==> config.mk <==
export PLATFORM = ihp-sg13g2
export DESIGN_NAME = lbist_session_ctrl
export DESIGN_NICKNAME = d
export VERILOG_FILES = /design/src/rtl/lbist_session_ctrl.sv
export SDC_FILE = /design/constraint.sdc
export NUM_CORES = 1
export LEC_CHECK = 0
export ABC_AREA = 1
export BUFFER_PORTS_ARGS = -buffer_cell sg13g2_buf_2
export CORE_MARGIN = 25
export CORE_UTILIZATION = 30
export CTS_BUF_LIST = sg13g2_buf_2 sg13g2_buf_4 sg13g2_buf_8
export CTS_CLUSTER_SIZE = 6
export DETAILED_ROUTE_END_ITERATION = 10
export SKIP_LAST_GASP = 1
export SLEW_MARGIN = 10
export SYNTH_ARGS = -nofsm -noshare
export SYNTH_HDL_FRONTEND = slang
export SYNTH_SLANG_ARGS = --single-unit
==> constraint.sdc <==
create_clock -name clk -period 2.8 [get_ports clk]
set_input_delay 0.56 -clock clk [delete_from_list [all_inputs] [get_ports clk]]
set_output_delay 0.56 -clock clk [all_outputs]
set_load 0.1 [all_outputs]
==> src/rtl/lbist_session_ctrl.sv <==
// lbist_session_ctrl: golden + N_FAULTS fault-injection LBIST session sequencer; LBIST_TIMEOUT_EN adds the RUN watchdog.
module lbist_session_ctrl #(
  parameter int ERR_BITS   = 8,
  parameter int N_CH       = 4,
  parameter int N_FAULTS   = 6,
  parameter int FAULT_BITS = 3,
  parameter int TO_BITS    = 10
) (
  input  logic                  clk,
  input  logic                  rst,
  input  logic                  start,
  input  logic [N_CH-1:0]       ch_mask,
  input  logic                  TPG_E,
  input  logic [N_CH-1:0]       ORA_R,
  output logic                  SES_R,
  output logic                  TPG_R,
  output logic                  FIC_I,
  output logic [FAULT_BITS-1:0] FIC_IDX,
  output logic [ERR_BITS-1:0]   ERR,
  output logic [ERR_BITS-1:0]   DET,
  output logic                  GOLD_F,
  output logic                  TO,
  output logic                  busy,
  output logic                  done
);
  localparam logic [2:0] IDLE = 3'd0, INIT = 3'd1, RUN = 3'd2, EVAL = 3'd3, DONE = 3'd4;
  localparam logic [ERR_BITS-1:0] SAT = '1;
  localparam logic [FAULT_BITS-1:0] LAST = FAULT_BITS'(N_FAULTS);
  logic [2:0] state;
  logic [N_CH-1:0] mask;
  logic sticky;
  logic hit;
  logic fin;
  logic expire;
  logic launch;
  assign hit    = |(ORA_R & mask);
  assign fin    = FIC_IDX >= LAST;
  assign launch = (state == IDLE || state == DONE) && start;
`ifdef LBIST_TIMEOUT_EN
  // Abort on the (2^TO_BITS-1)th RUN cycle without TPG_E; wd holds completed RUN cycles.
  localparam logic [TO_BITS-1:0] WD_LAST = {{(TO_BITS-1){1'b1}}, 1'b0};
  logic [TO_BITS-1:0] wd;
  logic to_q;
  assign expire = wd == WD_LAST;
  assign TO     = to_q;
  always_ff @(posedge clk) begin
    if (rst) begin
      wd   <= '0;
      to_q <= 1'b0;
    end else begin
      wd   <= state == INIT ? '0 : state == RUN ? wd + 1'b1 : wd;
      to_q <= launch ? 1'b0 : (state == RUN && !TPG_E && expire) ? 1'b1 : to_q;
    end
  end
`else
  assign expire = 1'b0;
  assign TO     = 1'b0;
`endif
  assign SES_R = state == INIT;
  assign TPG_R = state == INIT;
  assign FIC_I = state == EVAL && !fin;
  assign busy  = state == INIT || state == RUN || state == EVAL;
  assign done  = state == DONE;
  always_ff @(posedge clk) begin
    if (rst) begin
      state   <= IDLE;
      mask    <= '1;
      sticky  <= 1'b0;
      FIC_IDX <= '0;
      ERR     <= '0;
      DET     <= '0;
      GOLD_F  <= 1'b0;
    end else begin
      case (state)
        IDLE, DONE: if (start) begin
          mask    <= ch_mask;
          FIC_IDX <= '0;
          ERR     <= '0;
          DET     <= '0;
          GOLD_F  <= 1'b0;
          state   <= INIT;
        end
        INIT: begin
          sticky <= 1'b0;
          state  <= RUN;
        end
        RUN: begin
          sticky <= sticky | hit;
          if (TPG_E) state <= EVAL;
          else if (expire) state <= DONE;
        end
        EVAL: begin
          if (FIC_IDX == '0) GOLD_F <= sticky;
          else if (sticky) DET <= DET == SAT ? DET : DET + 1'b1;
          else ERR <= ERR == SAT ? ERR : ERR + 1'b1;
          if (fin) state <= DONE;
          else begin
            FIC_IDX <= FIC_IDX + 1'b1;
            state   <= INIT;
          end
        end
        default: state <= IDLE;
      endcase
    end
  end
endmodule

### After elaboration in Yosys (flattened, before gate mapping)

Index checks and enable logic that the tools add are counted.

* shift-type cells: 0
* reductions and logical operators: 16
* order comparisons: 1
* bitwise logic cells: 2
* add/sub/neg operators: 3
* equal/unequal tests: 15
* divide/modulo/power cells: 0
* $mul: 0
* mux-type cells: 20

Operators by type and width (count)
* 8-bit 2-to-1 mux: 7
* 8-bit one-hot mux with 2 select lines: 2
* 8-bit by 1-bit adder with 8-bit output, second input constant: 2
* 8-bit == test, second input constant: 2
* 2-bit != test, second input constant: 8
* 3-bit 2-to-1 mux: 5
* 3-bit one-hot mux with 4 select lines: 1
* 5-bit AND reduction: 2
* 3-bit by 2-bit == test with 1-bit output, second input constant: 2
* 3-bit logical NOT: 2
* 3-bit one-hot mux with 2 select lines: 1
* 3-bit AND reduction: 2
* 4-bit AND: 1
* 1-bit one-hot mux with 2 select lines: 2
* 2-bit AND reduction: 2
* 2-bit nonzero test: 2
* 4-bit OR reduction: 1
* 3-bit by 1-bit adder with 3-bit output, second input constant: 1
* 3-bit by 1-bit == test with 1-bit output, second input constant: 1
* 3-bit == test, second input constant: 1
* 3-bit >= comparator, second input constant: 1
* 1-bit logical OR: 2
* 1-bit 2-to-1 mux: 2
* 2-bit by 1-bit != test with 1-bit output, second input constant: 1
* other kinds (4): 4

* memories kept: 0
* bits in registers: 28
* bits in latches: 0
* bits in read-only memories: 0
* memory bits (writable): 0

### Depth between registers and ports, before layout

Gate-level depths: netlist of run 1.

* depth in word-level cells: 5
* gate-level depth with buffers: 11

### Worst setup path after synthesis of run 1

Ideal clock, no wire load.

* path kind: register to output
* start point: reg state[0]
* end point: out TPG_R
* stages on the path, launching flop included: 4
* setup slack: 470 ps
* buffers on the path: 1
* data required time: 2240 ps
* arrival: 1770 ps
* cells stage by stage: dfrbpq_1 inv_1 nor3_1 buf_1

* word-level cells in the longest chain between the ends: 1

Ends and longest elaborated chain
* from (decl): line 29 `logic [2:0] state;`
* from (signal assigned): line 66 `state <= IDLE;`
* from (signal assigned): line 81 `state <= INIT;`
* from (signal assigned): line 85 `state <= RUN;`
* 3-bit by 1-bit == test with 1-bit output
* to (decl): line 16 `output logic TPG_R,`

No other way between the ends.

### Worst setup path in the final report of run 1

* start point: reg state[0]
* end point: out FIC_I

* word-level cells in the longest chain between the ends: 2

Ends and longest elaborated chain
* 3-bit by 2-bit == test with 1-bit output: line 61 `assign FIC_I = state == EVAL && !fin;`
* 1-bit logical AND: line 61
* to (decl): line 17 `output logic FIC_I,`

No other way between the ends.

==> results of run 1 <==
-- kinds of logic after synthesis --
logic type / share of synthesized area, %
AO/OA/AOI/OAI: 12.4
buffers and inverters: 6.88
flip-flops: 48.6
other: 0.514
AND/OR/NAND/NOR: 31.6
-- per-layer routing --
metal | part of all wire, % | vias to the layer above | track usage (%)
Metal1 | - | 791 | -
Metal5 | 0 | - | 0
Metal3 | 43 | 4 | 5.67
Metal2 | 56 | 586 | 9.20
Metal4 | 0.46 | 0 | 0
-- critical path: cells and delay by family, from the launching register on --
kind | cells | cell delay [ps]
flops | 1 | 230
simple gates | 1 | 200
buf+inv | 1 | 270
compound gates | 1 | 200
-- flip-flops by register name, summed over array words and instances, names as in the netlist --
register  count
DET           8
ERR           8
mask          4
FIC_IDX       3
state         3
GOLD_F        1
sticky        1
-- layout make-up --
class                           instances  area (µm²)  share of cell area (%)
Timing Repair Buffer                   42         370                    10.9
Clock buffer                            5        72.6                    2.13
Multi-Input combinational cell        142        1240                    36.4
Tie cell                               29         210                    6.18
Inverter                               24         140                    4.10
Sequential cell                        28        1370                    40.3
-- power by group through the flow --
| stage | Clock (mW) | Combinational [mW] | Sequential, mW |
|---|---|---|---|
| floorplan | 0 | 0.167 | 0.682 |
| global placement | 0 | 0.295 | 0.616 |
| detailed placement | 0 | 0.295 | 0.617 |
| CTS | 0.158 | 0.297 | 0.609 |
| global route | 0.174 | 0.318 | 0.612 |
| finish | 0.154 | 0.293 | 0.608 |
-- how the worst max path moves through the flow --
stage / end / slack (ps) / start / cells past startpoint
finish: FIC_I / 1140 / state[0] / 3
global route: FIC_I / 1070 / state[2] / 4
CTS: FIC_I / 1160 / state[0] / 3
detailed placement: ERR[0] / 1280 / start / 10
global placement: ERR[4] / 1320 / start / 9
floorplan: TPG_R / 470 / state[0] / 3
-- metrics by stage --
stage / worst slack (ps) / cells / power (mW) / utilization (%) / cell area (µm²)
final: 1140 / 270 / 1.06 / 37.4 / 3410
after global routing: 1070 / 270 / 1.10 / 37.4 / 3410
after CTS: 1160 / 270 / 1.06 / 37.4 / 3410
after detailed placement: 1280 / 265 / 0.912 / 36.6 / 3330
after global placement: 1320 / 265 / 0.912 / 36.6 / 3330
after floorplan: 470 / 230 / 0.849 / - / 3020
-- cells in the mapped netlist --
master and count:
sg13g2_a21oi_1 23, sg13g2_a21oi_2 1, sg13g2_a221oi_1 1, sg13g2_a22oi_1 2
sg13g2_buf_1 5, sg13g2_buf_2 2, sg13g2_dfrbpq_1 28, sg13g2_inv_1 21
sg13g2_inv_2 2, sg13g2_inv_4 1, sg13g2_nand2_1 21, sg13g2_nand2_2 7
sg13g2_nand2b_1 3, sg13g2_nand3_1 11, sg13g2_nand3b_1 2, sg13g2_nand4_1 1
sg13g2_nor2_1 33, sg13g2_nor2_2 2, sg13g2_nor2b_1 4, sg13g2_nor2b_2 1
sg13g2_nor3_1 18, sg13g2_nor3_2 1, sg13g2_o21ai_1 10, sg13g2_or2_1 1
sg13g2_tiehi 1, sg13g2_tielo 1
==> reports/summary.md, run 1 <==
The flow ran to the end, and the final reports show no timing, DRC or antenna violations. The pre-antenna-repair detailed-routing pass consisted of 4 iterations. STA classifies the critical path endpoint as a primary output. Each instance of the synthesized netlist takes up on average 13.9 µm². The aggregate negative setup slack came out at 0 ps. For this run, the total global-route usage over all layers was measured as 3.62%.

For the worst-case vdd ir drop, the log shows 0.00134 V. For the share of total power in the clock network, the log shows 14.6%. For this design the top-level I/O count stands at 38. Summed over its instances, the top area cell type makes up 48.6% of the synthesized netlist area. The detailed-route DRC error count was 0. Die extent in x: 147 µm. The tools report the startpoint of the worst register-to-register path as state[1]. The worst hold path begins at mask[1]. The tools report the clock root buffer as sg13g2_buf_4. The tools report the proportion of power drawn by combinational gates as 27.8%.

Detailed routing inserted a total of 1,381 vias. For this run the aggregate overflow at the end of global routing stands at 0. The port buffer count is 36, and the signed area change from the synthesized netlist to the final layout is 20.7%. For the number of antenna violations at the first check in global routing, the log shows 0.

The top cell types in the final layout, fill and taps aside, are sg13g2_buf_2, sg13g2_nor2_1, sg13g2_dfrbpq_1, sg13g2_tiehi, sg13g2_a21oi_1. In this run the power density over the cells is 310 mW/mm². For this configuration, the core starts out at a cell density of 30.9%. The total length of routed wires is 5.63 mm.

The tool flagged a number of max-cap violations equal to 0. The detail route stage leaves a number of antenna-violating nets equal to 0. The biggest area contributor in the post-synthesis netlist is sg13g2_dfrbpq_1. The clock transition at the registers of the reported paths was 50 ps. The run gives 0.00282 mm² as the cell area after technology mapping.

The wire-length estimate of the detail-placed layout is 4.57 mm. The number of pins with negative max-slew slack in the final report is 0. The fmax was 603 MHz; the routed via count divided by cell count was 5.11. In the final layout, the share of cells above drive strength 1 is 20.7%. The register-to-register path setup slack came out at 1350 ps.

The share of the yosys chip area belonging to registers was 48.6%. Traced cell by cell, the critical path runs through nand3_1, a21oi_1, buf_2. After technology mapping, the gate count stands at 203. The logs give 635 for the count of filler cells inserted in the layout and 0 for the number of buffers inserted by post-CTS setup repair. Max-fanout violation count: 0. The internal power of the cells came out at 0.722 mW.

For the violation count after the first detailed-routing iteration, the log shows 51. For hold timing, the worst endpoint is mask[1]. Yosys attributes the largest share of cell area to sg13g2_dfrbpq_1, sg13g2_nor2_1, sg13g2_a21oi_1.

Of all nets on the critical path, the largest fanout is 5. In the detailed route, the total length drawn on Metal4 is 26 µm. Of the total power, the share spent switching nets is 31.6%. The critical path's slowest cell is sg13g2_buf_2. The number of cells on the worst reg-to-reg path came out at 10. The die covers 0.0216 mm². TritonCTS built the clock tree. The time the final worst path needs with I/O delays and setup is 1660 ps, and the longest individual stage delay on the worst path is 270 ps. For the clock tree buffer depth, the log shows 2. The region available for standard cell placement spans 0.00912 mm². Type of the worst min-delay path: reg2reg. The run gives 5.79 ps as the setup skew after layout. For the count of hold buffers inserted by post-cts repair, the log shows 0. The post-CTS resize count was 0; the number of failing setup endpoints in the final timing report was 0. Worst relative slew slack: 89.1%.

Measured along the y axis, the die boundary spans 147 µm. In this run, flip-flops and latches consume 57.7% of the power. The tools report the final weighted congestion of routability-driven global placement as 0.524.

After detailed routing, the average wire length per cell comes to 20.9 µm. The net count of the finished layout is 284. For this design the static power due to leakage is 360 nW.

Counting every sink on the clock net gives 28. After floorplanning, the core was divided into 25 placement rows. The worst reg2reg path endpoint was ERR[0]. Clock tree synthesis inserted a total of 5 buffers. The tools report the switching component of the power as 0.333 mW. The pin count of the biggest net entering global routing is 9.

The run gives 1100 ps as the signal arrival time at the worst endpoint. The first global-routing pass estimated 8.83 mm of wire. The run gives 0 as the hold violation count in the final report.

The number of tap instances is 0. After synthesis the netlist holds a flip-flop and latch count of 28. STA classifies the critical path startpoint as a register.

Setup repair after global routing left no endpoint under its margin. The worst hold path was traced through 2 stages. The Metal2 layer wirelength in the final routing was 3.16 mm. For the data required time at the worst endpoint, the log shows 2240 ps. The number of warnings issued by yosys was 1; the antenna diode count was 0. The tools report the number of global-route vias before repair as 1,457. The netlist uses 26 different library cells.

The H-tree was split into 2 levels. The routed wire length on Metal3 is 2.45 mm, and the measured slew at the worst slew-check pin is 274 ps. For the clock latency on the worst-skew pair, the log shows 200 ps.

The tightest hold path in the finished design has a slack of 302 ps. The critical path is of the reg2out type. The library cell used most frequently in the layout, excluding fill and tap cells, is sg13g2_buf_2. Share of the clock period used by the worst path: 59.2%.
No activity file was read; power rests on OpenSTA's default activity.
==> run 2: changes to the inputs <==
- clock period: 2.8 -> 1.6 ns (I/O delays scaled with it)
==> run 2 against run 1 <==
Sequential share of layout area is 0.15 points lower; hold slack better by 2.9 ps; critical path depth stayed put; flip-flop and latch count stayed put; die area stayed put.
==> reports/summary.md, run 2 (same netlist as run 1, synthesis figures left out) <==
At the end of routability-driven placement, the weighted congestion stood at 0.505. Before antenna repair, the detailed router went through 4 iterations. Dividing total power by cell area gives a power density of 540 mW/mm². The share of the clock period used by the worst path is 84.8%, and the violation count after the first detailed-routing iteration is 85. In the final layout, the registers with the most flip-flops are DET (8), ERR (8), mask (4). Entering global routing, the biggest net connects 9 pins. The logs give 2 for the clock tree buffer depth and 0.580 mW for the switching component of the power.

For the pin with the worst max-slew slack, the measured transition is 264 ps. The number of I/O pins came out at 38. The number of antenna diodes in the final layout is 0. The die footprint was 0.0216 mm²; the final-stage net count was 284. Counting every sink on the clock net gives 28.

The top fanout value on the critical path is 5, and the clock latency on the worst-skew pair is 200 ps. The initialized floorplan defines 25 standard-cell rows. The number of pins with negative max-slew slack in the final report is 0, and the final design utilization is 37.5%.

The clock tree synthesis step divided the H-tree into 2 levels. The filler cells instantiated in the layout total 605. The routed via count divided by cell count was 5.21. The total overflow left after global routing is 0. Switching share of power: 31.5%. During tapcell insertion the tool placed 0 well taps.

The type of the worst min-delay path was reg2reg. The run gives 0 as the number of buffers inserted by post-CTS setup repair. The signal on the critical path passes through nand3_1, a21oi_2, buf_2. After clock tree synthesis, the clock-pin slew on the worst setup and hold paths is 50 ps. For the number of failing setup endpoints in the final timing report, the log shows 0. The worst-case IR drop observed on VDD is 0.00389 V. The run gives 0 as the max-fanout violation count. The total area inside the core boundary comes to 0.00912 mm². Post-CTS repair changed the size of 0 cells.

The fraction of final layout cells sized beyond drive strength 1 was 21.5%; the internal power of the cells was 1.26 mW. Port buffering added 36 buffers. For the starting utilization of the core area, the log shows 30.9%.

For this run, design rule violations remaining after detail routing come to 0. The library cell used most frequently in the layout, excluding fill and tap cells, is sg13g2_buf_2. Number of antenna violations at the first check in global routing: 0. Based on the critical path, the design can be clocked at up to 737 MHz.

The longest individual stage delay on the worst path works out to 250 ps. After detailed routing, the average wire length per cell comes to 21.3 µm. The top cell types in the final layout, fill and taps aside, are sg13g2_buf_2, sg13g2_nor2_1, sg13g2_dfrbpq_1, sg13g2_tiehi, sg13g2_a21oi_1. The flow ran to the end, and the final reports show no timing, DRC or antenna violations. For the final database, setup skew stands at 5.46 ps.

The logs give 0 for the hold violation count in the final report and 27.9% for the proportion of power drawn by combinational gates. The share of total power dissipated in the clock network is 14.2%. Max-cap violations in this run came to 0. After layout, the design draws a total of 1.84 mW. Of the total power, registers draw 57.9%.

The number of global-route vias before repair is 1,356. STA classifies the critical path startpoint as a register. For this design the static power due to leakage is 365 nW. Setup repair after global routing left no endpoint under its margin. The time the final worst path needs with I/O delays and setup is 1360 ps. The die extent in x is 147 µm. Summed over all failing endpoints, the final setup total negative slack is 0 ps.

Once detail routing completed, the nets flagged for antenna violations numbered 0. The data required time at the worst endpoint came out at 1280 ps. The total track usage was 3.73%. For this block, the routed nets add up to 5.74 mm of wire. The number of hold buffers added after CTS was 0.

For the worst setup path, the data arrival time is 1040 ps. The wire-length estimate of the detail-placed layout is 4.69 mm. TritonCTS created 5 clock buffers. The run gives 8.94 mm as the wire length of the first global-routing pass. Die height: 147 µm. Compared with the post-synthesis result, the final layout area differs by 21.2%. The worst pin sits at a relative slew slack of 89.5%. For this design, the slowest cell found on the critical path is sg13g2_buf_2. The worst setup path is of the reg2out kind.

The capturing element type of the critical path is a primary output. Detailed routing inserted a total of 1,408 vias. TritonCTS built the clock tree. CTS placed an instance of sg13g2_buf_4 at the clock tree root.
-- run 2: area by class of cell --
| cell class | count | area, µm² | share of cell area, % |
|---|---|---|---|
| repair buffers | 42 | 370 | 10.8 |
| tie cells | 29 | 210 | 6.16 |
| clock buffers | 5 | 72.6 | 2.12 |
| flip-flops and latches | 28 | 1370 | 40.1 |
| multi-input cells | 142 | 1250 | 36.7 |
| inverters | 24 | 140 | 4.09 |
-- run 2: layer usage --
metal,track usage (%),up-vias,wire [µm]
Metal1,-,790,-
Metal2,9.74,599,3210
Metal3,5.67,19,2460
Metal4,0,0,71
Metal5,0,-,0
-- run 2: critical path, delay by kind of cell (launching register included) --
family / cells / cell delay, ps
AOI/OAI and AO/OA: 1 / 140
and+or+nand+nor: 1 / 220
DFF: 1 / 240
buffers and inverters: 1 / 250
-- run 2: path summary, 6_finish.rpt --
kind                                 to     start  cells past startpoint  slack, ps
worst max-delay path              FIC_I  state[1]                      3        240
worst min-delay path            mask[0]   mask[0]                      2        310
worst max register to register   ERR[1]    ERR[0]                      9        300
worst min register to register  mask[0]   mask[0]                      2        310
-- run 2: power by group through the flow --
stage / registers (mW) / logic (mW) / clock network [mW]
final: 1.07 / 0.515 / 0.262
after global placement: 1.08 / 0.516 / 0
after detailed placement: 1.08 / 0.517 / 0
after CTS: 1.07 / 0.519 / 0.276
after floorplan: 1.19 / 0.293 / 0
after global routing: 1.07 / 0.561 / 0.301
-- run 2: stage by stage --
stage / hold slack (ps) / instance area, µm² / cells / worst slack [ps]
after floorplan: 278 / 3030 / 230 / 26.1
after global placement: 294 / 3350 / 265 / 333
after detailed placement: 297 / 3350 / 265 / 314
after CTS: 300 / 3420 / 270 / 213
after global routing: 311 / 3420 / 270 / 147
final: 305 / 3420 / 270 / 243
==> run 3: changes to the inputs <==
- clock period: 1.6 -> 1.35 ns (I/O delays scaled with it)
==> run 3 against run 2 <==
Non-clock buffer count up 5; clock power increased by 39%; worst setup slack got worse by 120 ps; hold slack got worse by 36 ps; wire length grew 1.7%; final area grew 2.5%; clock skew fell by 1.8 ps; first-iteration DRC count fell by 15%; sequential share of layout area decreased by 0.79 points; flip-flop and latch count unchanged; count of clock-buffer cells in the layout up 3; utilization up 0.96 points; critical endpoint is now DET[4].
==> reports/summary.md, run 3 (same netlist as run 1, synthesis figures left out) <==
The tightest hold margin was 270 ps. For the sink count of the clock tree, the log shows 28. The type of the worst min-delay path was in2reg. At the end of routability-driven placement, the weighted congestion stood at 0.513. The clock passes through at most 2 buffers. Subtracting the final worst setup slack from the clock period gives 1230 ps. The top fanout value on the critical path was 7. Setup repair after global routing left no endpoint under its margin. The first global-routing pass estimated 8.94 mm of wire. Antenna diode count: 0. Tap insertion was completed with 0 tapcells.

The worst-case vdd ir drop is 0.00343 V. In this run the critical register-to-register path is launched from state[2]. From synthesis to final layout, the design area changed by 24.2%. Post-detailed-route count of antenna-violating nets: 0. The initial utilization of the core area, before any placement, comes to 30.9%. In this run the tool buffered the top-level ports with 36 buffer cells.

TritonCTS built the clock tree. The floorplan step set the die height to 147 µm. The clock buffer count from CTS came out at 5. The worst hold path begins at ch_mask[0].

The number of I/O pins was 38. The run gives 200 ps as the clock latency on the worst-skew pair. Across all setup checks in the final design, the least slack found is 119 ps.

The number of cells on the worst reg-to-reg path came out at 10. The tools report the clock root buffer as sg13g2_buf_4. The die extent in x was 147 µm. The largest registers in the layout are DET (8), ERR (8), mask (4).

Global routing finished with a remaining overflow of 0. Based on the critical path, the design can be clocked at up to 812 MHz. The final layout contains routed wiring with a total length of 5.84 mm.

In the layout the commonest cells are sg13g2_buf_2, sg13g2_nor2_1, sg13g2_tiehi. In the routed design, unresolved DRC markers number 0. The leakage power figure is 358 nW. Entering global routing, the biggest net connects 9 pins. The worst register-to-register path has a setup slack of 120 ps. The logs give 0.00912 mm² for the floorplan core area and 3.75% for the total track usage. The most common cell after layout, fill and taps aside is sg13g2_buf_2. The tools report the number of global-route vias before repair as 1,439. Before antenna repair, the detailed router went through 4 iterations. The count of hold buffers inserted by post-cts repair is 0, and the via total after detailed routing is 1,441. The tools report the type of origin of the critical path as a register. The logs give 0 for the number of maximum-capacitance violations and 0 for the number of failing setup endpoints in the final timing report. For the hold violation count in the final report, the log shows 0. The power density normalized to cell area was 644 mW/mm². The flow ran to the end, and the final reports show no timing, DRC or antenna violations.

In this run the critical register-to-register path is captured at DET[4]. The fraction of final layout cells sized beyond drive strength 1 was 24.1%; the cell count after placement was 269. The end point of the most critical hold path is mask[0].

The measured slew at the worst slew-check pin was 243 ps; the routed length per placed instance was 21.0 µm. The finished layout holds 278 standard cells, fillers aside. On the final layout, the worst clock skew is 3.69 ps. The die covers 0.0216 mm². Headroom to the max-slew limit came out at 90.3%. The logs give 289 for the final-stage net count and 1300 ps for the signal arrival time at the worst endpoint. For the number of placement rows, the log shows 25.

CTS built an H-tree with a depth of 2. Dividing the detail-routed via count by the number of cells gives 5.18. The cell count of the worst hold path is 3, and the share of the clock period used by the worst path is 91.2%. With fillers left out, the area of the finished cells amounts to 0.00351 mm². The clock transition at the registers of the reported paths works out to 50 ps. The half-perimeter wire length of the detailed placement result is 4.82 mm.

Before CTS, the worst setup slack after placement is 148 ps. The number of antenna violations at the first check in global routing is 0. The tools report the number of pins with negative max-slew slack in the final report as 0. The tools report the max-fanout violation count as 0. The worst setup path is of the reg2reg kind.

The data required time at the worst endpoint is 1420 ps. The worst setup path is captured at a register. Summed over all failing endpoints, the final setup total negative slack is 0 ps. Summing all placed instances gives a cell area of 0.00339 mm². In this run, the number of DRC markers left after iteration 0 of detailed routing was 72.
run 3: changes by cell type in the layout (fill, tap and decap cells not counted), sizes merged:
cell / change
buf: +8
run 3: worst max path at each step:
stage	start	to	slack [ps]	cells past startpoint
after global placement	state[2]	DET[6]	170	11
final	state[2]	DET[4]	120	10
after global routing	state[2]	DET[4]	20	10
after floorplan	state[2]	done	-90	2
after detailed placement	state[2]	DET[6]	150	11
after CTS	state[1]	FIC_I	30	3
run 3: repair_timing:
action                     CTS  global route
setup buffers                0             1
setup endpoints to repair    0             2
gates resized for setup      0             2
run 3: stage by stage:
step	power [mW]	utilization (%)
6_report	2.26	38.4
5_1_grt	2.37	38.4
4_1_cts	2.27	38.3
3_5_place_dp	1.91	37.2
3_3_place_gp	1.91	37.2
2_1_floorplan	1.77	-
run 3: layer usage:
layer | share of wire, % | vias up | track usage, % | routed length [µm]
Metal3 | 43 | 14 | 5.81 | 2480
Metal4 | 0.70 | 0 | 0 | 41
Metal1 | - | 804 | - | -
Metal2 | 57 | 623 | 9.61 | 3310
Metal5 | 0 | - | 0 | 0
run 3: critical path: stages, from the launching register on:
cell and delay [ps]:
sg13g2_dfrbpq_1 220, sg13g2_inv_2 50, sg13g2_nand3_1 130, sg13g2_buf_1 120
sg13g2_nand2_2 50, sg13g2_nand2_2 70, sg13g2_nor2b_2 110, sg13g2_nand2_2 110
sg13g2_nand2_2 90, sg13g2_nand2_1 60, sg13g2_a21oi_1 90
run 3: final cells by class:
cell class	count	area, µm²
fill	617	5610
sequential	28	1380
multi-input combinational	142	1260
timing repair buffer	47	419
tie	29	210
inverter	24	140
clock buffer	8	99.8
run 3: power breakdown:
part / internal, mW / switching, mW
clock network: 0.180 / 0.183
logic: 0.156 / 0.472
registers: 1.22 / 0.0512
total: 1.55 / 0.706
